===== config.mk =====
export PLATFORM = asap7
export DESIGN_NAME = inst_fetch
export DESIGN_NICKNAME = d
export VERILOG_FILES = /design/src/rtl/inst_fetch.sv
export SDC_FILE = /design/constraint.sdc
export NUM_CORES = 1
export LEC_CHECK = 0
export BUFFER_PORTS_ARGS = -buffer_cell BUFx2_ASAP7_75t_R
export CAP_MARGIN = 10
export CORE_MARGIN = 1
export CORE_UTILIZATION = 54
export CORNER = TC
export CTS_BUF_LIST = BUFx16f_ASAP7_75t_R
export CTS_CLUSTER_DIAMETER = 50
export DETAILED_ROUTE_END_ITERATION = 7
export PLACE_DENSITY_LB_ADDON = 0.08
export SLEW_MARGIN = 20
export SYNTH_ARGS = -nofsm -noshare
export SYNTH_HDL_FRONTEND = slang
export SYNTH_SLANG_ARGS = --single-unit

===== constraint.sdc =====
# times in ps, capacitances in fF
create_clock -name _iClk -period 370 [get_ports _iClk]
set_input_delay 37 -clock _iClk [delete_from_list [all_inputs] [get_ports _iClk]]
set_output_delay 37 -clock _iClk [all_outputs]
set_load 3 [all_outputs]

===== src/rtl/inst_fetch.sv =====
// inst_fetch: fetches 2-byte instructions (opcode, operand) from synchronous
// program memory and presents them to decode/execute with a valid/ready
// handshake. Owns the PC and applies jump redirects from execute.
module inst_fetch #(
  parameter int unsigned ADDR_W   = 8,
  parameter int unsigned RESET_PC = 0
) (
  input  logic              _iClk,
  input  logic              _iReset_n,
  output logic [ADDR_W-1:0] _oMemAddr,
  output logic              _oMemRd,
  input  logic [7:0]        _iMemData,
  output logic [7:0]        _oInst,
  output logic [7:0]        _oOperand,
  output logic [ADDR_W-1:0] _oPC,
  output logic              _oInstValid,
  input  logic              _iInstReady,
  input  logic              _iJump,
  input  logic [ADDR_W-1:0] _iJumpAddr
);

  localparam int unsigned DataW = 8;
  localparam logic [ADDR_W-1:0] ResetPc = ADDR_W'(RESET_PC);

  // One state per cycle: opcode request, operand request, operand landing, present.
  typedef enum logic [1:0] {
    S_OP_REQ   = 2'd0,
    S_ARG_REQ  = 2'd1,
    S_ARG_WAIT = 2'd2,
    S_VALID    = 2'd3
  } state_t;

  state_t            state;
  state_t            nextState;
  logic [ADDR_W-1:0] pc;
  logic [ADDR_W-1:0] nextPc;
  logic              started;
  logic [DataW-1:0]  inst;
  logic [DataW-1:0]  nextInst;
  logic [DataW-1:0]  operand;
  logic [DataW-1:0]  nextOperand;
  logic [ADDR_W-1:0] memAddr;
  logic [ADDR_W-1:0] nextMemAddr;
  logic              memRd;
  logic              nextMemRd;
  logic              instValid;
  logic              nextInstValid;

  // Next phase, PC and datapath loads; outputs are decoded from the phase being
  // entered so that every output comes straight from a flop.
  // The first edge after reset release re-enters S_OP_REQ so the read strobe
  // (held low in reset) is raised for a full S_OP_REQ cycle.
  always_comb begin
    nextState     = state;
    nextPc        = pc;
    nextInst      = inst;
    nextOperand   = operand;
    nextMemAddr   = memAddr;
    nextMemRd     = 1'b0;
    nextInstValid = 1'b0;

    if (_iJump) begin
      // Jump has top priority in every phase; in-flight read data is dropped.
      nextState = S_OP_REQ;
      nextPc    = _iJumpAddr;
    end else if (!started) begin
      nextState = S_OP_REQ;
    end else begin
      case (state)
        S_OP_REQ: begin
          nextState = S_ARG_REQ;
        end
        S_ARG_REQ: begin
          nextState = S_ARG_WAIT;
          nextInst  = _iMemData;
        end
        S_ARG_WAIT: begin
          nextState   = S_VALID;
          nextOperand = _iMemData;
        end
        S_VALID: begin
          if (_iInstReady) begin
            nextState = S_OP_REQ;
            nextPc    = pc + ADDR_W'(2);
          end
        end
        default: begin
          nextState = S_OP_REQ;
        end
      endcase
    end

    case (nextState)
      S_OP_REQ: begin
        nextMemRd   = 1'b1;
        nextMemAddr = nextPc;
      end
      S_ARG_REQ: begin
        nextMemRd   = 1'b1;
        nextMemAddr = nextPc + ADDR_W'(1);
      end
      S_VALID: begin
        nextInstValid = 1'b1;
      end
      default: begin
        nextMemRd = 1'b0;
      end
    endcase
  end

  // Phase, PC, instruction registers and all outputs advance together.
  always_ff @(posedge _iClk or negedge _iReset_n) begin
    if (!_iReset_n) begin
      state     <= S_OP_REQ;
      pc        <= ResetPc;
      started   <= 1'b0;
      inst      <= '0;
      operand   <= '0;
      memAddr   <= ResetPc;
      memRd     <= 1'b0;
      instValid <= 1'b0;
    end else begin
      state     <= nextState;
      pc        <= nextPc;
      started   <= 1'b1;
      inst      <= nextInst;
      operand   <= nextOperand;
      memAddr   <= nextMemAddr;
      memRd     <= nextMemRd;
      instValid <= nextInstValid;
    end
  end

  assign _oMemAddr   = memAddr;
  assign _oMemRd     = memRd;
  assign _oInst      = inst;
  assign _oOperand   = operand;
  assign _oPC        = pc;
  assign _oInstValid = instValid;

endmodule

==> impl_metrics.json, run 1 <==
{
  "cts.sinks": 37,
  "crit_path_top_delay_cell": "OR5x1",
  "cts-buffers-inserted": 5,
  "cp_cell_sequence": "OR3x1 > OR5x1 > OR4x1 > OA211x2 > AND4x2 > XOR2x2 > AO21x1",
  "seq_area_frac_synth": 0.517,
  "path_depth": 7,
  "avgSynthCellArea_sq_um": 0.141,
  "critPathTopFamily": "simple AND/OR/NAND/NOR gates",
  "drt_first_pass_iters": 3,
  "clk_path_buf_depth": 2,
  "pwr-share-seq": 0.356,
  "slew_headroom": 0.482,
  "grt_max_degree": 38,
  "dp_cells": 328,
  "viasPerCell": 5.93,
  "die-height_um": 9.09,
  "required_ps": 391,
  "rsz0062_at_grt": "no",
  "fin_crit_sh": 0.935,
  "final_cells": 335,
  "ys_warn_count": 1,
  "wl_per_cell_um": 1.53,
  "hold_buffers": 0,
  "cts_tree": "done",
  "diodes": 0,
  "p_int_uw": 257,
  "cp_max_fo": 6,
  "arrival_ps": 367,
  "cts_setup_buffers": 0,
  "fp.dieW_um": 9.09,
  "worstMarginPinSlew_ps": 166,
  "crit_buf_inv": 0,
  "final_core_util": 0.746,
  "dp_hpwl_um": 389,
  "period_needed_ps": 346,
  "outcome": "finished, final reports clean",
  "synth_seq_cells": 37,
  "drv_cap": 0,
  "synth_cell_type_count": 29,
  "switching_share": 0.298,
  "end_kind": "flop",
  "timing.rr.start": "_oPC[3]$_DFF_PN0_",
  "drv_slew": 0,
  "drcViolationCount": 0,
  "regToRegEndpoint": "_oMemAddr[7]$_DFFE_PN0P_",
  "ir_worst_vdd_mv": 3.35,
  "layout-drive-gt1-share": 0.351,
  "leakage_uw": 0.0238,
  "nNetsFinal": 305,
  "syn_to_final_growth_pct": 30.3,
  "n_fill_cell": 249,
  "fin_setup_tns_ps": 0,
  "hold_path_depth": 2,
  "rows": 25,
  "worst-setup-path-type": "reg -> reg",
  "min_path_type": "in -> reg",
  "port_buffers": 53,
  "routed-via-count": 1988,
  "grt_usage": 0.0822,
  "hold_start": "_iJumpAddr[0]",
  "max_freq_mhz": 2890,
  "clock_skew_ps": 2.50,
  "gp_congestion": 0.517,
  "min_to": "_oPC[0]$_DFF_PN0_",
  "routed_wl_um": 511,
  "critical-path-max-stage-delay_ps": 69,
  "drt-initial-drc-count": 39,
  "power.density_nw_per_um2": 10300,
  "h-tree-depth": 2,
  "grt_pass1_vias": 1856,
  "comb_power_share": 0.259,
  "synthCells": 193,
  "ant_nets": 0,
  "core-area_sq_um": 47.4,
  "r2r_slack_ps": 24,
  "dieArea_sq_um": 82.6,
  "switching_power_uw": 109,
  "hold_viol": 0,
  "num_io_pins": 54,
  "grt-ovfl-total": 0,
  "start_util": 0.572,
  "grt_pass1_wl_um": 829,
  "r2r_cells": 7,
  "report.final.setup_viol": 0,
  "critPathLaunchType": "flop",
  "clk_pin_slew_ps": 11,
  "cts.repair.resized": 0,
  "pwr-share-clk": 0.385,
  "root_buffer": "BUFx16f",
  "clock_latency_ps": 40,
  "synth_area_sq_um": 27.1
}
==> worst max-delay path by stage <==
stage	startpoint	endpoint
6_report	_oPC[3]$_DFF_PN0_	_oMemAddr[7]$_DFFE_PN0P_
5_1_grt	_oPC[3]$_DFF_PN0_	_oMemAddr[7]$_DFFE_PN0P_
4_1_cts	_oPC[3]$_DFF_PN0_	_oMemAddr[7]$_DFFE_PN0P_
3_5_place_dp	_oPC[3]$_DFF_PN0_	_oMemAddr[7]$_DFFE_PN0P_
3_3_place_gp	_oPC[3]$_DFF_PN0_	_oMemAddr[7]$_DFFE_PN0P_
2_1_floorplan	_oPC[3]$_DFF_PN0_	_oMemAddr[7]$_DFFE_PN0P_
==> cell families (layout without fill, tap and decap cells) <==
group / Yosys count / after routing / synth area share
xor+xnor: 8 / 8 / 0.0478
buf+inv: 49 / 104 / 0.0914
compound gates: 40 / 40 / 0.148
flops: 37 / 37 / 0.517
other cells: 1 / 38 / 0.00161
simple gates: 58 / 58 / 0.194
==> per-stage QoR <==
stage / hold WS [ps] / total power, uW / area, sq um / worst slack [ps]
after floorplan: 15.8 / 196 / 28.7 / 25.9
after global placement: 62.9 / 225 / 33.6 / 33.5
after detailed placement: 63.3 / 226 / 33.6 / 29.5
after CTS: 21.0 / 367 / 35.3 / 24.2
after global routing: 20.4 / 376 / 35.3 / 19.1
final: 20.9 / 366 / 35.3 / 24.1
==> final cells by class <==
| cell class | count | area, sq um | area share |
|---|---|---|---|
| Inverter | 41 | 1.79 | 0.0507 |
| Clock inverter | 2 | 0.102 | 0.00289 |
| Tap cell | 50 | 1.46 | 0.0413 |
| Tie cell | 38 | 1.66 | 0.0470 |
| Clock buffer | 5 | 1.60 | 0.0454 |
| Timing Repair Buffer | 56 | 4.13 | 0.117 |
| Multi-Input combinational cell | 106 | 10.6 | 0.299 |
| Sequential cell | 37 | 14.0 | 0.397 |
==> state kept, by name, indices dropped and copies added, names as in the netlist <==
signal and flops:
_oInst 8, _oInstValid 1, _oMemAddr 8, _oMemRd 1, _oOperand 8, _oPC 8, started 1, state 2
==> cell usage in the layout (no fill, tap or decap), drive strengths merged <==
| cell type | n |
|---|---|
| AND2 | 12 |
| AND3 | 9 |
| AND4 | 2 |
| AND5 | 1 |
| AO21 | 24 |
| AO22 | 1 |
| AO31 | 1 |
| AO32 | 1 |
| BUF | 61 |
| DFFASRHQN | 37 |
| INV | 43 |
| NAND2 | 4 |
| NOR2 | 14 |
| OA21 | 7 |
| OA211 | 4 |
| OAI21 | 2 |
| OR2 | 4 |
| OR3 | 7 |
| OR4 | 3 |
| OR5 | 2 |
| TIEHI | 38 |
| XNOR2 | 4 |
| XOR2 | 4 |
==> routing by layer <==
| metal | track usage | vias to the layer above | routed length, um |
|---|---|---|---|
| M1 | - | 755 | - |
| M2 | 0.175 | 1060 | 176 |
| M3 | 0.158 | 139 | 240 |
| M4 | 0.0372 | 34 | 64 |
| M5 | 0.0335 | 0 | 29 |
| M6 | 0 | 0 | 0 |
| M7 | 0 | - | 0 |
==> cell usage after synthesis, drive strengths merged <==
library cell	n	area (sq um)
DFFASRHQN	37	14.0
AND5	1	0.117
XNOR2	4	0.642
OAI21	2	0.233
AND3	9	0.802
OR5	2	0.233
TIEHI	1	0.0437
AO22	1	0.131
XOR2	4	0.656
INV	41	1.79
AO31	1	0.233
AO21	24	2.11
OA21	7	0.714
OR4	3	0.306
AND2	12	1.05
BUF	8	0.685
NOR2	14	1.22
OR2	4	0.350
OA211	4	0.467
AND4	2	0.219
AO32	1	0.117
NAND2	4	0.350
OR3	7	0.612
==> power groups by stage <==
stage / Sequential, uW / Clock [uW] / Combinational [uW]
finish: 130 / 141 / 94.6
global route: 131 / 145 / 99.5
CTS: 130 / 141 / 95.1
detailed placement: 132 / 0 / 94.8
global placement: 131 / 0 / 93.9
floorplan: 130 / 0 / 65.7
No activity file was read; power rests on OpenSTA's default activity.
==> inputs of run 2 (changes only) <==
CELL_PAD_IN_SITES_DETAIL_PLACEMENT = 1   (was default)
CELL_PAD_IN_SITES_GLOBAL_PLACEMENT = 2   (was default)
CORE_UTILIZATION = 34   (was 54)
==> impl_metrics.json, run 2 (same netlist as run 1, synthesis figures left out) <==
{
  "outcome": "finished, final reports clean",
  "timing.rr.start": "_oPC[2]$_DFF_PN0_",
  "multi_input_area_sq_um": 10.6,
  "arrival_ps": 364,
  "num_io_pins": 54,
  "grt_usage": 0.0611,
  "fp.dieW_um": 10.9,
  "ant_nets": 0,
  "grt_pass1_wl_um": 931,
  "hold_viol": 0,
  "max_freq_mhz": 2920,
  "drcViolationCount": 0,
  "required_ps": 392,
  "drv_cap": 0,
  "diodes": 0,
  "cts.sinks": 37,
  "worstMarginPinSlew_ps": 165,
  "core-area_sq_um": 76.5,
  "period_needed_ps": 343,
  "pre_cts_slack_ps": 30.3,
  "dieArea_sq_um": 119,
  "rows": 32,
  "crit_path_end": "_oMemAddr[7]$_DFFE_PN0P_",
  "nNetsFinal": 306,
  "ir_worst_vdd_mv": 4.93,
  "placed_area_sq_um": 34.1,
  "dp_hpwl_um": 442,
  "worst-setup-path-type": "reg -> reg",
  "hold_buffers": 0,
  "r2r_slack_ps": 27,
  "regToRegEndpoint": "_oMemAddr[7]$_DFFE_PN0P_",
  "start_util": 0.354,
  "min_path_type": "in -> reg",
  "wl_m2_um": 248,
  "report.final.setup_viol": 0,
  "routed_wl_um": 580,
  "cts-buffers-inserted": 5,
  "cp_cell_sequence": "OR3x1 > OR5x1 > OR4x1 > OA211x2 > AND4x2 > XOR2x2 > AO21x1",
  "die-height_um": 10.9,
  "wl_m4_um": 49,
  "grt_max_degree": 38,
  "fin_area_sq_um": 35.9,
  "fin_setup_tns_ps": 0,
  "cts_tree": "done",
  "drt-initial-drc-count": 48,
  "grt-ovfl-total": 0,
  "rsz0062_at_grt": "no",
  "wl_m3_um": 254,
  "port_buffers": 53,
  "end_kind": "flop",
  "cts.repair.resized": 0,
  "routed-via-count": 1951,
  "slew_headroom": 0.483,
  "drv_slew": 0,
  "critical-path-max-stage-delay_ps": 69,
  "syn_to_final_growth_pct": 32.4,
  "seqCellArea_sq_um": 14.0,
  "layout_setup_ws_ps": 27.4,
  "critPathLaunchType": "flop",
  "layout-drive-gt1-share": 0.355,
  "clock_skew_ps": 1.99,
  "crit_path_top_delay_cell": "OR5x1",
  "fin_crit_sh": 0.926,
  "wl_per_cell_um": 1.65,
  "final_common_cell": "BUFx2",
  "clock_latency_ps": 40,
  "cts_setup_buffers": 0,
  "power.density_nw_per_um2": 10300,
  "r2r_cells": 7,
  "n_fill_cell": 537,
  "gp_congestion": 0.525,
  "root_buffer": "BUFx16f",
  "drt_first_pass_iters": 3,
  "clk_pin_slew_ps": 10,
  "clk_path_buf_depth": 2,
  "viasPerCell": 5.56,
  "h-tree-depth": 2,
  "leakage_uw": 0.0239,
  "grt_pass1_vias": 1958,
  "p_total_uw": 370,
  "cp-startpoint": "_oPC[2]$_DFF_PN0_",
  "cp_max_fo": 6,
  "final_cell_mix": "BUFx2, INVx1, TIEHIx1"
}
-- run 2: per-layer routing --
| metal | global-route usage | vias to the layer above | share of wire |
|---|---|---|---|
| M7 | 0 | - | 0 |
| M6 | 0 | 0 | 0 |
| M5 | 0.0255 | 0 | 0.048 |
| M4 | 0.0279 | 33 | 0.084 |
| M3 | 0.106 | 88 | 0.44 |
| M2 | 0.143 | 1071 | 0.43 |
| M1 | - | 759 | - |
-- run 2: area by class of cell --
type | instances | share of cell area
inverters | 41 | 0.0499
repair buffers | 57 | 0.117
flip-flops and latches | 37 | 0.391
well taps | 64 | 0.0520
multi-input cells | 106 | 0.294
clock inverters | 3 | 0.00487
clock buffers | 5 | 0.0447
tie cells | 38 | 0.0463
-- run 2: worst min path at each step --
stage,startpoint,to,slack [ps],cells past startpoint
after floorplan,_iReset_n,_oInstValid$_DFF_PN0_,16,0
after global placement,_iMemData[2],_oInst[2]$_DFFE_PN0P_,63,2
after detailed placement,_iMemData[2],_oInst[2]$_DFFE_PN0P_,63,2
after CTS,_iMemData[5],_oInst[5]$_DFFE_PN0P_,20,2
after global routing,_iMemData[7],_oInst[7]$_DFFE_PN0P_,20,2
final,_iMemData[7],_oInst[7]$_DFFE_PN0P_,21,2
-- run 2: through the flow --
stage	hold WS, ps	std cells	utilization
floorplan	15.8	230	-
CTS	19.7	351	0.469
detailed placement	63.2	343	0.446
finish	20.8	351	0.469
global placement	63.2	343	0.446
global route	19.6	351	0.469
-- run 2: where the power goes --
group          leakage, uW  switching (uW)  internal, uW  total, uW
combinational       0.0149            52.0          42.8       94.8
sequential         0.00637            10.3           120        130
clock              0.00271            49.9          95.4        145
-- run 2: worst max-delay path, delay by kind of cell, from the launching register on --
kind	cells	cell delay [ps]
DFF	1	64
and+or+nand+nor	4	167
AOI/OAI and AO/OA	2	61
xor gates and xnor gates	1	32
==> inputs of run 3 (changes only) <==
SLEW_MARGIN = default   (was 20)
clock period = 375 ps   (was 370 ps; I/O delays follow)
==> impl_metrics.json, run 3 (same netlist as run 1, synthesis figures left out) <==
{
  "final_cell_mix": "BUFx2, INVx1, TIEHIx1",
  "h-tree-depth": 2,
  "outcome": "finished, final reports clean",
  "required_ps": 396,
  "clk_pin_slew_ps": 11,
  "dp_cells": 344,
  "arrival_ps": 369,
  "viasPerCell": 5.60,
  "dp_hpwl_um": 448,
  "report.final.setup_viol": 0,
  "cts.repair.resized": 0,
  "slew_headroom": 0.488,
  "critPathTopFamily": "simple AND/OR/NAND/NOR gates",
  "worst-setup-path-type": "reg -> reg",
  "cts-buffers-inserted": 5,
  "rsz0062_at_grt": "no",
  "regToRegEndpoint": "_oMemAddr[7]$_DFFE_PN0P_",
  "diodes": 0,
  "drcViolationCount": 0,
  "hold_path_depth": 2,
  "clk_path_buf_depth": 2,
  "core-area_sq_um": 76.5,
  "die-height_um": 10.9,
  "ir_worst_vdd_mv": 2.57,
  "drt-initial-drc-count": 51,
  "gp_congestion": 0.504,
  "routed-via-count": 1970,
  "cp_max_fo": 6,
  "grt-ovfl-total": 0,
  "drt_first_pass_iters": 3,
  "fp.dieW_um": 10.9,
  "ant_nets": 0,
  "dieArea_sq_um": 119,
  "hold_viol": 0,
  "hold_buffers": 0,
  "fin_area_sq_um": 36.0,
  "max_freq_mhz": 2880,
  "n_fill_cell": 532,
  "wl_per_cell_um": 1.65,
  "cts_tree": "done",
  "power.density_nw_per_um2": 10200,
  "grt_pass1_wl_um": 943,
  "syn_to_final_growth_pct": 32.9,
  "worstMarginPinSlew_ps": 164,
  "grt_usage": 0.0619,
  "r2r_cells": 7,
  "cts.sinks": 37,
  "grt_pass1_vias": 1948,
  "crit_buf_inv": 0,
  "final_core_util": 0.471,
  "num_io_pins": 54,
  "final_cells": 352,
  "leakage_uw": 0.0241,
  "root_buffer": "BUFx16f",
  "end_kind": "flop",
  "rows": 32,
  "wl_m4_um": 51,
  "final_common_cell": "BUFx2",
  "wl_m3_um": 249,
  "timing.rr.start": "_oPC[3]$_DFF_PN0_",
  "placed_area_sq_um": 34.2,
  "layout-drive-gt1-share": 0.358,
  "fin_crit_sh": 0.927,
  "drv_cap": 0,
  "critical-path-max-stage-delay_ps": 69,
  "hold_start": "_iMemData[3]",
  "cts_setup_buffers": 0,
  "nNetsFinal": 307,
  "routed_wl_um": 581,
  "wl_m2_um": 252,
  "critPathLaunchType": "flop",
  "start_util": 0.354,
  "path_depth": 7,
  "clock_latency_ps": 40,
  "r2r_slack_ps": 27,
  "cp_cell_sequence": "OR3x1 > OR5x1 > OR4x1 > OA211x2 > AND4x2 > XOR2x2 > AO21x1",
  "crit_path_top_delay_cell": "OR5x1",
  "fin_setup_tns_ps": 0,
  "port_buffers": 53,
  "drv_slew": 0,
  "min_path_type": "in -> reg",
  "period_needed_ps": 348,
  "grt_max_degree": 38,
  "min_to": "_oInst[3]$_DFFE_PN0P_",
  "clock_skew_ps": 2.55
}
## run 3: power by group
part | leakage, uW | internal [uW] | switching [uW]
sequential | 0.00637 | 118 | 10.2
clock | 0.00279 | 95.2 | 52.1
combinational | 0.0150 | 42.3 | 51.5
## run 3: routing by layer
layer	global-route usage	share of wire	vias up
M1	-	-	760
M2	0.143	0.43	1079
M3	0.110	0.43	95
M4	0.0279	0.088	36
M5	0.0262	0.050	0
M6	0	0	0
M7	0	0	-
## run 3: per-stage QoR
stage	power, uW	hold WS, ps	setup WS (ps)
final	369	19.7	27.4
after global routing	381	19.8	21.1
after CTS	373	19.8	27.9
after detailed placement	225	64.1	29.9
after global placement	224	63.9	35.8
after floorplan	193	16.3	30.9
## run 3: final cells by class
| type | instances | area, sq um | area share |
|---|---|---|---|
| Sequential cell | 37 | 14.0 | 0.389 |
| Timing Repair Buffer | 58 | 4.30 | 0.119 |
| Tie cell | 38 | 1.66 | 0.0461 |
| Inverter | 41 | 1.79 | 0.0498 |
| Clock inverter | 3 | 0.219 | 0.00607 |
| Clock buffer | 5 | 1.60 | 0.0445 |
| Tap cell | 64 | 1.87 | 0.0518 |
| Multi-Input combinational cell | 106 | 10.6 | 0.293 |
## run 3: how the worst max path moves through the flow
| stage | startpoint | slack [ps] | to |
|---|---|---|---|
| after detailed placement | _oPC[3]$_DFF_PN0_ | 30 | _oMemAddr[7]$_DFFE_PN0P_ |
| final | _oPC[3]$_DFF_PN0_ | 27 | _oMemAddr[7]$_DFFE_PN0P_ |
| after floorplan | _oPC[3]$_DFF_PN0_ | 31 | _oMemAddr[7]$_DFFE_PN0P_ |
| after CTS | _oPC[3]$_DFF_PN0_ | 28 | _oMemAddr[7]$_DFFE_PN0P_ |
| after global placement | _oPC[3]$_DFF_PN0_ | 36 | _oMemAddr[7]$_DFFE_PN0P_ |
| after global routing | _oPC[3]$_DFF_PN0_ | 21 | _oMemAddr[7]$_DFFE_PN0P_ |
